--- src/rtl/pipe_stage_skid.sv ---
// Pipeline stage register with valid/ready handshake and a 2-entry skid buffer.
// Flush inserts a bubble; control bits never leave the stage while it is empty.
module pipe_stage_skid #(
   parameter int unsigned DATA_W      = 32,
   parameter int unsigned CTRL_W      = 4,
   parameter bit          CLEAR_DATA  = 1'b1,
   parameter int unsigned STALL_CNT_W = 8
) (
   input  logic                   i_clk,
   input  logic                   i_rst_n,
   input  logic                   i_flush,
   input  logic                   i_in_valid,
   output logic                   o_in_ready,
   input  logic [DATA_W-1:0]      i_in_data,
   input  logic [CTRL_W-1:0]      i_in_ctrl,
   output logic                   o_out_valid,
   input  logic                   i_out_ready,
   output logic [DATA_W-1:0]      o_out_data,
   output logic [CTRL_W-1:0]      o_out_ctrl,
   output logic [STALL_CNT_W-1:0] o_stall_cnt
);

   typedef enum logic [1:0] {StEmpty = 2'd0, StBusy = 2'd1, StFull = 2'd2} state_e;

   state_e                   r_state, w_state_d;
   logic                     r_in_ready, w_in_ready_d;
   logic [DATA_W-1:0]        r_main_data, w_main_data_d;
   logic [DATA_W-1:0]        r_skid_data, w_skid_data_d;
   logic [CTRL_W-1:0]        r_main_ctrl, w_main_ctrl_d;
   logic [CTRL_W-1:0]        r_skid_ctrl, w_skid_ctrl_d;
   logic [STALL_CNT_W-1:0]   r_stall_cnt, w_stall_cnt_d;
   logic                     w_out_valid;
   logic                     w_accept;
   logic                     w_emit;

   assign w_out_valid = (r_state != StEmpty);
   assign w_accept    = i_in_valid & r_in_ready;
   assign w_emit      = w_out_valid & i_out_ready;

   always_comb begin
      w_state_d     = r_state;
      w_main_data_d = r_main_data;
      w_main_ctrl_d = r_main_ctrl;
      w_skid_data_d = r_skid_data;
      w_skid_ctrl_d = r_skid_ctrl;
      w_stall_cnt_d = r_stall_cnt;

      case (r_state)
         StEmpty: begin
            if (w_accept) begin
               w_state_d     = StBusy;
               w_main_data_d = i_in_data;
               w_main_ctrl_d = i_in_ctrl;
            end
         end
         StBusy: begin
            if (w_accept && w_emit) begin
               w_main_data_d = i_in_data;
               w_main_ctrl_d = i_in_ctrl;
            end else if (w_accept) begin
               w_state_d     = StFull;
               w_skid_data_d = i_in_data;
               w_skid_ctrl_d = i_in_ctrl;
            end else if (w_emit) begin
               w_state_d     = StEmpty;
               w_main_ctrl_d = '0;
            end
         end
         StFull: begin
            // in_ready is low here, so only the skid-to-main move is possible
            if (w_emit) begin
               w_state_d     = StBusy;
               w_main_data_d = r_skid_data;
               w_main_ctrl_d = r_skid_ctrl;
               w_skid_ctrl_d = '0;
            end
         end
         default: begin
            w_state_d     = StEmpty;
            w_main_ctrl_d = '0;
            w_skid_ctrl_d = '0;
         end
      endcase

      if (i_flush) begin
         w_state_d     = StEmpty;
         w_main_ctrl_d = '0;
         w_skid_ctrl_d = '0;
         if (CLEAR_DATA) begin
            w_main_data_d = '0;
            w_skid_data_d = '0;
         end
      end

      w_in_ready_d = (w_state_d != StFull);

      if (w_out_valid && !i_out_ready && (r_stall_cnt != {STALL_CNT_W{1'b1}})) begin
         w_stall_cnt_d = r_stall_cnt + STALL_CNT_W'(1);
      end
   end

   always_ff @(posedge i_clk or negedge i_rst_n) begin
      if (!i_rst_n) begin
         r_state     <= StEmpty;
         r_in_ready  <= 1'b1;
         r_main_data <= '0;
         r_main_ctrl <= '0;
         r_skid_data <= '0;
         r_skid_ctrl <= '0;
         r_stall_cnt <= '0;
      end else begin
         r_state     <= w_state_d;
         r_in_ready  <= w_in_ready_d;
         r_main_data <= w_main_data_d;
         r_main_ctrl <= w_main_ctrl_d;
         r_skid_data <= w_skid_data_d;
         r_skid_ctrl <= w_skid_ctrl_d;
         r_stall_cnt <= w_stall_cnt_d;
      end
   end

   assign o_in_ready  = r_in_ready;
   assign o_out_valid = w_out_valid;
   assign o_out_data  = r_main_data;
   assign o_out_ctrl  = r_main_ctrl & {CTRL_W{w_out_valid}};
   assign o_stall_cnt = r_stall_cnt;

endmodule

--- config.mk ---
export PLATFORM = ihp-sg13g2
export DESIGN_NAME = pipe_stage_skid
export DESIGN_NICKNAME = d
export VERILOG_FILES = /design/src/rtl/pipe_stage_skid.sv
export SDC_FILE = /design/constraint.sdc
export NUM_CORES = 1
export LEC_CHECK = 0
export ABC_AREA = 1
export BUFFER_PORTS_ARGS = -buffer_cell sg13g2_buf_1
export CORE_MARGIN = 20
export CORE_UTILIZATION = 48
export CTS_CLUSTER_SIZE = 6
export DETAILED_ROUTE_END_ITERATION = 8
export PLACE_DENSITY = 0.72
export SLEW_MARGIN = 20
export SYNTH_ARGS = -nofsm -noshare
export SYNTH_HDL_FRONTEND = slang
export SYNTH_SLANG_ARGS = --single-unit
export TNS_END_PERCENT = 30
--- constraint.sdc ---
create_clock -name i_clk -period 2.02 [get_ports i_clk]
set_clock_uncertainty 0.2 [all_clocks]
set_input_delay 0.303 -clock i_clk [delete_from_list [all_inputs] [get_ports i_clk]]
set_output_delay 0.303 -clock i_clk [all_outputs]
set_load 0.01 [all_outputs]
# [Yosys cells after proc, flatten, opt, wreduce, memory -nomap -nowiden]
# Cells that the tools add are included.
[totals] register_bits=83 output_inout_bits=46 word_cells=62
[classes] n_mux=25 reduce_logical=13 eq_ne=13 n_bitwise=3 addsub=1
[ops] cell="$mux W32" count=7
[ops] cell="$pmux W32 S3" count=1
[ops] cell="$mux W4" count=8
[ops] cell="$pmux W4 S3" count=2
[ops] cell="$ne A3 B3 Y1 const B" count=5
[ops] cell="$mux W2" count=6
[ops] cell="$reduce_and A4 Y1" count=3
[ops] cell="$add A8 B1 Y8 const B" count=1
[ops] cell="$ne A4 B4 Y1 const B" count=2
[ops] cell="$ne A8 B8 Y1 const B" count=1
[ops] cell="$ne A2 B2 Y1 const B" count=3
[ops] cell="$pmux W2 S3" count=1
[ops] cell="$reduce_bool A2 Y1" count=3
[ops] cell="$and A4 B4 Y4" count=1
[ops] cell="$reduce_bool A4 Y1" count=1
[ops] cell="$logic_and A1 B1 Y1" count=3
[ops] cell="$reduce_and A3 Y1" count=1
[ops] cell="$and A1 B1 Y1" count=2
[ops] cell="$eq A2 B1 Y1 const B" count=1
[ops] cell="$eq A2 B2 Y1 const B" count=1
[ops] cell="$logic_not A2 Y1" count=1
[ops] cell="$logic_not A1 Y1" count=1

# [Logic depth before layout (Yosys ltp)]
# Gate-level depths: netlist of run 1.
[depth] depth_word=8 mapped_depth=11 mapped_depth_nobuf=10

# [Worst setup path after synthesis of run 1]
# OpenSTA, ideal clock, no wires.
[synth_path] kind="input -> register" startpoint="in i_flush" endpoint="reg r_main_data[0], in the netlist o_out_data[0]" t_arrival_ps=932 t_required_ps=1693 stages=9 path_buffers=2 path_slack_ps=761 path_cell_list="inv_1 -> nand2_2 -> nor2_1 -> inv_1 -> o21ai_1 -> a21oi_1 -> buf_4 -> buf_4 -> o21ai_1"
[synth_via] elab_chain_cells=2
[synth_rtl] element="start: declaration" line_no="11" rtl="input logic i_flush,"
[synth_rtl] element="$ne A3 B3 Y1 (no source line) / $reduce_bool A4 Y1 (equally long branches)"
[synth_rtl] element="$reduce_and A4 Y1 (no source line)"
[synth_rtl] element="end signal: assignment" line_no="114" rtl="r_main_data <= w_main_data_d;"
[synth_rtl] element="end: declaration" line_no="27" rtl="logic [DATA_W-1:0] r_main_data, w_main_data_d;"
# Several ways; a longest one is shown, not always the timed one.
# A chain may end at the register's enable or synchronous reset.

# [Final worst setup path of run 1]
[layout_path] startpoint="reg r_state[1]" endpoint="reg r_main_data[0], in the netlist o_out_data[0]"
[layout_via] elab_chain_cells=5
[layout_rtl] element="start: declaration" line_no="25" rtl="state_e r_state, w_state_d;"
[layout_rtl] element="start signal: assignment" line_no="104" rtl="r_state <= StEmpty;"
[layout_rtl] element="start signal: assignment" line_no="112" rtl="r_state <= w_state_d;"
[layout_rtl] element="$reduce_bool A2 Y1" line_no="36" rtl="assign w_out_valid = (r_state != StEmpty);"
[layout_rtl] element="$and A1 B1 Y1" line_no="38" rtl="assign w_emit = w_out_valid & i_out_ready;"
[layout_rtl] element="$logic_and A1 B1 Y1" line_no="57" rtl="if (w_accept && w_emit) begin"
[layout_rtl] element="$ne A3 B3 Y1 (no source line)"
[layout_rtl] element="$reduce_and A4 Y1 (no source line)"
# Several ways; a longest one is shown, not always the timed one.

==> results of run 1 <==
[area by class of cell]
| cell class | instances | area, µm² | share of cell area [%] |
|---|---|---|---|
| sequential | 83 | 4070 | 44.6 |
| multi-input combinational | 296 | 2530 | 27.8 |
| clock inverter | 13 | 70.8 | 0.777 |
| inverter | 88 | 484 | 5.32 |
| timing repair buffer | 175 | 1570 | 17.2 |
| clock buffer | 17 | 392 | 4.30 |
[worst max-delay path by stage]
stage | from | slack, ns | cells past startpoint | end
after floorplan | i_flush | 0.76 | 9 | o_out_data[0]
after global placement | i_flush | 0.38 | 9 | o_out_data[20]
after detailed placement | i_flush | 0.32 | 9 | o_out_data[16]
after CTS | r_state[1] | 0.41 | 9 | o_out_data[31]
after global routing | r_state[1] | 0.24 | 9 | o_out_data[0]
final | r_state[1] | 0.37 | 9 | o_out_data[0]
[placed cells by master, fill, tap and decap left out, types with 4 or more instances in the layout]
| cell type | Yosys | routed |
|---|---|---|
| buf_1 | 13 | 140 |
| nand3_1 | 13 | 13 |
| nor2b_1 | 5 | 5 |
| o21ai_1 | 72 | 72 |
| nand2_1 | 134 | 134 |
| nand2_2 | 4 | 4 |
| nor2_1 | 12 | 12 |
| a21oi_1 | 5 | 5 |
| dfrbpq_1 | 83 | 83 |
| buf_8 | 0 | 16 |
| nor3_1 | 4 | 4 |
| inv_1 | 85 | 98 |
| dlygate4sd3_1 | 0 | 32 |
| a22oi_1 | 35 | 35 |
[metrics by stage]
stage	worst slack, ns	hold slack [ns]
2_1_floorplan	0.761	0.0658
3_3_place_gp	0.381	0.0779
3_5_place_dp	0.323	0.0787
4_1_cts	0.407	0.0278
5_1_grt	0.238	0.0325
6_report	0.367	0.0385
[registers in the layout, indices dropped and copies added, names as in the netlist]
register     cells
r_state          2
r_main_ctrl      4
o_stall_cnt      8
o_in_ready       1
r_skid_data     32
r_skid_ctrl      4
o_out_data      32
[power groups by stage]
stage	clock, mW	sequential [mW]	combinational [mW]
floorplan	0	2.53	0.219
CTS	1.08	2.51	0.449
detailed placement	0	2.53	0.407
global placement	0	2.52	0.397
finish	1.06	2.50	0.444
global route	1.15	2.52	0.503
[repair_timing]
item / CTS / global route
setup buffers: 0 / 0
hold buffers: 32 / 0
endpoints found under the hold margin: 32 / 0
[cell families (layout without fill, tap and decap cells)]
kind of cell | after synthesis | in the layout | share of synthesized area (%)
AO/OA/AOI/OAI | 114 | 114 | 15.1
AND/OR/NAND/NOR | 180 | 180 | 19.1
XOR/XNOR | 2 | 2 | 0.398
buffers and inverters | 111 | 293 | 9.69
flip-flops | 83 | 83 | 55.7
[worst reg2reg max path, stage delays in order, from the launching register on]
cell      delay, ns
dfrbpq_1       0.28
nand2_2        0.10
nor2_2         0.10
inv_1          0.06
buf_1          0.15
buf_1          0.19
buf_1          0.18
a22oi_1        0.10
nand2_1        0.08
o21ai_1        0.06
[per-layer routing]
| layer | up-vias | track usage (%) |
|---|---|---|
| Metal1 | 1982 | - |
| Metal2 | 1661 | 19.6 |
| Metal3 | 90 | 12.0 |
| Metal4 | 0 | 0.446 |
| Metal5 | - | 0 |
[synthesized netlist by cell type (4+ instances only)]
| cell type | count | share of area, % |
|---|---|---|
| a22oi_1 | 35 | 5.2 |
| buf_4 | 7 | 1.4 |
| nand2_1 | 134 | 13 |
| nor2b_1 | 5 | 0.62 |
| nor3_1 | 4 | 0.50 |
| dfrbpq_1 | 83 | 56 |
| a21oi_1 | 5 | 0.62 |
| inv_1 | 85 | 6.3 |
| nand2_2 | 4 | 0.60 |
| nor2_1 | 12 | 1.2 |
| o21ai_1 | 72 | 8.9 |
| nand3_1 | 13 | 1.6 |
| buf_1 | 13 | 1.3 |
==> flow_metrics.py, run 1 <==
metrics = {
    "setup_path": {
        "setup.worst_path.end_class": "register",
        "cpLargestDelayFamily": "buffers and inverters",
        "cp_data_required_time_ns": 2.02,
        "max_stage_delay_ns": 0.28,
        "reg2reg_to": "o_out_data[0]",
        "r2r_cells": 9,
        "worst_r2r_src": "r_state[1]",
        "ff2ff_setup_slack_ns": 0.37,
        "cpMostUsedCell": "buf_1",
        "chain_of_cells_forming_the_critical_path": "nand2_2 -> nor2_2 -> inv_1 -> buf_1 -> buf_1 -> buf_1 -> a22oi_1 -> nand2_1 -> o21ai_1",
        "slowest_stage": "dfrbpq_1",
        "crit_buf_inv": 4,
        "timing.critical_path.arrival_ns": 1.65,
        "critPathMaxFanout": 8,
        "setup_crit_start_kind": "register",
        "timing_worst_setup_path_type": "reg2reg",
    },
    "sta": {
        "timing.fmax_mhz": 605,
        "rsz0062_at_grt": "no",
        "setup-violations-final": 0,
        "max_slew_margin_pct": 90.4,
        "fin_setup_tns_ns": 0,
        "slew_violations": 0,
        "worst_slew_pin_slew_ns": 0.240,
        "hold_violations": 0,
        "finalCritPeriodShare_pct": 81.8,
        "timing.final.crit_period_ns": 1.65,
        "fanout_violations": 1,
    },
    "clock_network": {
        "cts.reportedPaths.clkPinSlew_ns": 0.04,
        "number_of_clock_sinks": 83,
        "tritoncts.num_buffers": 17,
        "h_tree_lvls": 4,
        "root_buffer": "buf_4",
        "cts_repair_resize_count": 0,
        "clock_latency_ns": 0.34,
        "cts_max_path_buffers": 2,
        "cts_tree": "done",
    },
    "min_path": {
        "min_path_cells": 4,
        "timing.hold.worst.start": "i_in_ctrl[3]",
        "timing.hold.worst_endpoint": "r_main_ctrl[3]",
        "type_of_the_worst_min_delay_path": "in2reg",
    },
    "drt": {
        "route.metal3.wl_um": 6630,
        "detailedRoute.firstPassIterationCount": 4,
        "wl_metal2_um": 7670,
        "number_of_vias_after_detailed_routing": 3733,
        "ant_nets": 0,
        "drt_iter0_markers": 197,
        "drt_drc_violations_left": 0,
        "route.detailed.wl_per_inst_um": 22.1,
        "drt-vias-per-instance": 5.56,
        "totalWireLength_um": 14800,
        "metal4_wirelength_um": 546,
        "top_layer_used": "Metal4",
    },
    "synth": {
        "postSynthCellCount": 490,
        "synth_seq_cells": 83,
        "mappedNetlistArea_um2": 7300,
        "yosysWarnings": 1,
        "yosysUniqueCellTypes": 23,
        "seq_area_frac_synth_pct": 55.7,
        "ys_dominant_reg_cell": "dfrbpq_1",
        "synthesis.area_per_instance_um2": 14.9,
        "synthesis.nets": 531,
    },
    "place": {
        "post_dp_cell_area_um2": 8120,
        "placedCellCount": 610,
        "finalWeightedCongestion": 0.527,
        "hpwlAfterDp_um": 11200,
        "place.port_buffers": 86,
    },
    "layout": {
        "fin_cells": 672,
        "fillCellCount": 755,
        "fin_util_pct": 63.3,
        "finish.instance_area_um2": 9110,
        "design.final.nets": 702,
        "n_antenna_cell": 0,
        "layout-drive-gt1-share_pct": 4.46,
        "area_growth_pct": 24.7,
    },
    "floorplan": {
        "die_width_um": 163,
        "nWellTaps": 0,
        "ios": 87,
        "fp-row-count": 31,
        "die_area_um2": 26700,
        "placeableCoreArea_um2": 14400,
        "initial_utilization_pct": 50.7,
        "die_h_um": 163,
    },
    "power": {
        "power.share.sequential_pct": 62.5,
        "power.combinational.fraction_pct": 11.1,
        "internal_power_mw": 3.23,
        "netSwitchingPower_mw": 0.771,
        "pwr_density_cell_nw_per_um2": 440,
        "worst_ir_drop_vdd_uv": 7780,
        "switching_share_pct": 19.2,
        "total_leakage_power_nw": 381,
        "pwr-share-clk_pct": 26.4,
        "power_mw": 4.01,
    },
    "global_routing": {
        "antenna_found_initial": 0,
        "maximum_number_of_pins_on_one_net_before_global_route_repair": 17,
        "globalRoute.totalOverflow": 0,
        "via_count_of_the_first_global_routing_pass": 3784,
        "track_usage_pct": 7.78,
        "grt_pass1_wl_um": 23700,
    },
    "outcome": {
        "outcome": "finished with violations",
        "violations": "fanout limit",
    },
    "flow_run": {
        "drv.max_cap_violation_count": 0,
    },
}
No activity file was read; power rests on OpenSTA's default activity.
==> inputs of run 2 (changes only) <==
Clock period 2.02 ns to 1.6 ns, I/O delays scaled along.
==> run 2 against run 1 <==
The run still ends with fanout limit unresolved. Final cell count rose by 0.30%. Clock power rose by 28%. Die area did not move. Cell area rose by 0.88%. Hold slack got worse by 0.016 ns. First-iteration DRC count fell by 20%. Clock-buffer cell count did not move. Combinational power rose by 29%. Sequential cell count did not move. Critical path type is now reg2out. Critical endpoint is now o_out_ctrl[0]. Largest power group unchanged.
==> flow_metrics.py, run 2 (same netlist as run 1, synthesis figures left out) <==
metrics = {
    "setup_path": {
        "cpLargestDelayFamily": "buffers and inverters",
        "timing_worst_setup_path_type": "reg2out",
        "setup_crit_start_kind": "register",
        "timing.critical_path.arrival_ns": 1.09,
        "critPathMaxFanout": 7,
        "cpMostUsedCell": "buf_1",
        "critical_path.startpoint": "r_state[1]",
        "slowest_stage": "dfrbpq_1",
        "ff2ff_setup_slack_ns": 0.12,
        "reg2reg_to": "o_out_data[14]",
        "crit_buf_inv": 3,
        "setup.worst_path.end_class": "output pin",
        "chain_of_cells_forming_the_critical_path": "nor2_2 -> buf_1 -> buf_1 -> nor2_1 -> buf_1",
        "cp_data_required_time_ns": 1.16,
        "r2r_cells": 9,
        "max_stage_delay_ns": 0.28,
        "worst_r2r_src": "r_state[0]",
    },
    "power": {
        "worst_ir_drop_vdd_uv": 10200,
        "pwr_density_cell_nw_per_um2": 554,
        "total_leakage_power_nw": 380,
        "power_mw": 5.09,
    },
    "drt": {
        "top_layer_used": "Metal4",
        "metal4_wirelength_um": 408,
        "totalWireLength_um": 14900,
        "drt_iter0_markers": 157,
        "detailedRoute.firstPassIterationCount": 4,
        "drt-vias-per-instance": 5.51,
        "ant_nets": 0,
        "drt_drc_violations_left": 0,
        "wl_metal2_um": 7890,
        "route.metal3.wl_um": 6640,
        "number_of_vias_after_detailed_routing": 3712,
        "route.detailed.wl_per_inst_um": 22.2,
    },
    "sta": {
        "hold_violations": 0,
        "finalCritPeriodShare_pct": 95.9,
        "timing.fmax_mhz": 652,
        "fin_setup_tns_ns": 0,
        "slew_violations": 0,
        "max_slew_margin_pct": 90.5,
        "holdWs_ns": 0.0230,
        "fanout_violations": 1,
        "timing.final.crit_period_ns": 1.53,
        "rsz0062_at_grt": "no",
        "worst_slew_pin_slew_ns": 0.239,
        "setup-violations-final": 0,
    },
    "global_routing": {
        "antenna_found_initial": 0,
        "globalRoute.totalOverflow": 0,
        "grt_pass1_wl_um": 23700,
        "via_count_of_the_first_global_routing_pass": 3819,
        "maximum_number_of_pins_on_one_net_before_global_route_repair": 17,
        "track_usage_pct": 7.82,
    },
    "place": {
        "post_dp_cell_area_um2": 8150,
        "hpwlAfterDp_um": 11300,
        "place.port_buffers": 86,
        "finalWeightedCongestion": 0.528,
    },
    "min_path": {
        "timing.hold.worst.start": "i_in_ctrl[1]",
        "timing.hold.worst_endpoint": "r_main_ctrl[1]",
        "type_of_the_worst_min_delay_path": "in2reg",
        "min_path_cells": 4,
    },
    "clock_network": {
        "cts_tree": "done",
        "clock_latency_ns": 0.34,
        "cts_max_path_buffers": 2,
        "number_of_clock_sinks": 83,
        "tritoncts.num_buffers": 17,
        "h_tree_lvls": 4,
        "cts.reportedPaths.clkPinSlew_ns": 0.04,
        "root_buffer": "buf_4",
    },
    "floorplan": {
        "nWellTaps": 0,
        "ios": 87,
        "die_area_um2": 26700,
        "fp-row-count": 31,
        "die_h_um": 163,
        "placeableCoreArea_um2": 14400,
        "initial_utilization_pct": 50.7,
        "die_width_um": 163,
    },
    "layout": {
        "design.final.nets": 704,
        "final_cell_mix": "nand2_1 (134), buf_1 (128), inv_1 (98), dfrbpq_1 (83), o21ai_1 (72)",
        "fillCellCount": 751,
        "multiInputGateArea_um2": 2530,
        "area_growth_pct": 25.8,
        "final-seq-area_um2": 4070,
        "finish.instance_area_um2": 9190,
        "n_antenna_cell": 0,
        "layout.cells.most_common": "nand2_1",
        "layout-drive-gt1-share_pct": 6.23,
    },
    "outcome": {
        "violations": "fanout limit",
        "outcome": "finished with violations",
    },
    "flow_run": {
        "drv.max_cap_violation_count": 0,
    },
}
==> run 2: final cells by class <==
type | count | area share, %
inverters | 88 | 5.27
clock inverters | 13 | 0.770
clock buffers | 17 | 4.27
multi-input cells | 296 | 27.5
flip-flops and latches | 83 | 44.3
repair buffers | 177 | 17.9
==> run 2: what timing repair did <==
item	CTS	global route
endpoints found under the hold margin	64	0
hold buffers	34	0
setup buffers	0	2
gates resized for setup	0	1
setup endpoints to repair	0	8
==> run 2: how the worst max path moves through the flow <==
stage	to	slack [ns]	cells past startpoint
after floorplan	o_out_data[0]	0.39	9
after global placement	o_out_data[22]	0.15	9
after detailed placement	o_out_data[14]	0.04	12
after CTS	o_out_data[14]	0.05	10
after global routing	o_out_data[14]	0.006	9
final	o_out_ctrl[0]	0.07	5
==> run 2: routing by layer <==
metal	up-vias	track usage, %
Metal3	73	12.3
Metal5	-	0
Metal1	1983	-
Metal4	0	0.103
Metal2	1656	19.8
==> run 2: through the flow <==
step	utilization (%)	setup slack [ns]	cells
floorplan	-	0.391	490
global placement	56.6	0.154	607
detailed placement	56.6	0.0353	608
CTS	63.7	0.0491	672
global route	63.8	0.00649	674
finish	63.8	0.0653	674
==> run 2: worst register-to-register path: stages (launching register included) <==
cell      delay [ns]
dfrbpq_1        0.23
inv_2           0.07
nor3_2          0.11
nand2_1         0.11
a21oi_1         0.14
buf_4           0.14
buf_2           0.08
buf_1           0.14
nand2_1         0.07
o21ai_1         0.05
==> run 2: power by group <==
group          switching (mW)  internal [mW]  total, mW
logic                   0.332          0.242      0.573
clock network           0.577          0.779       1.36
registers              0.0872           3.07       3.16
total                   0.995           4.09       5.09
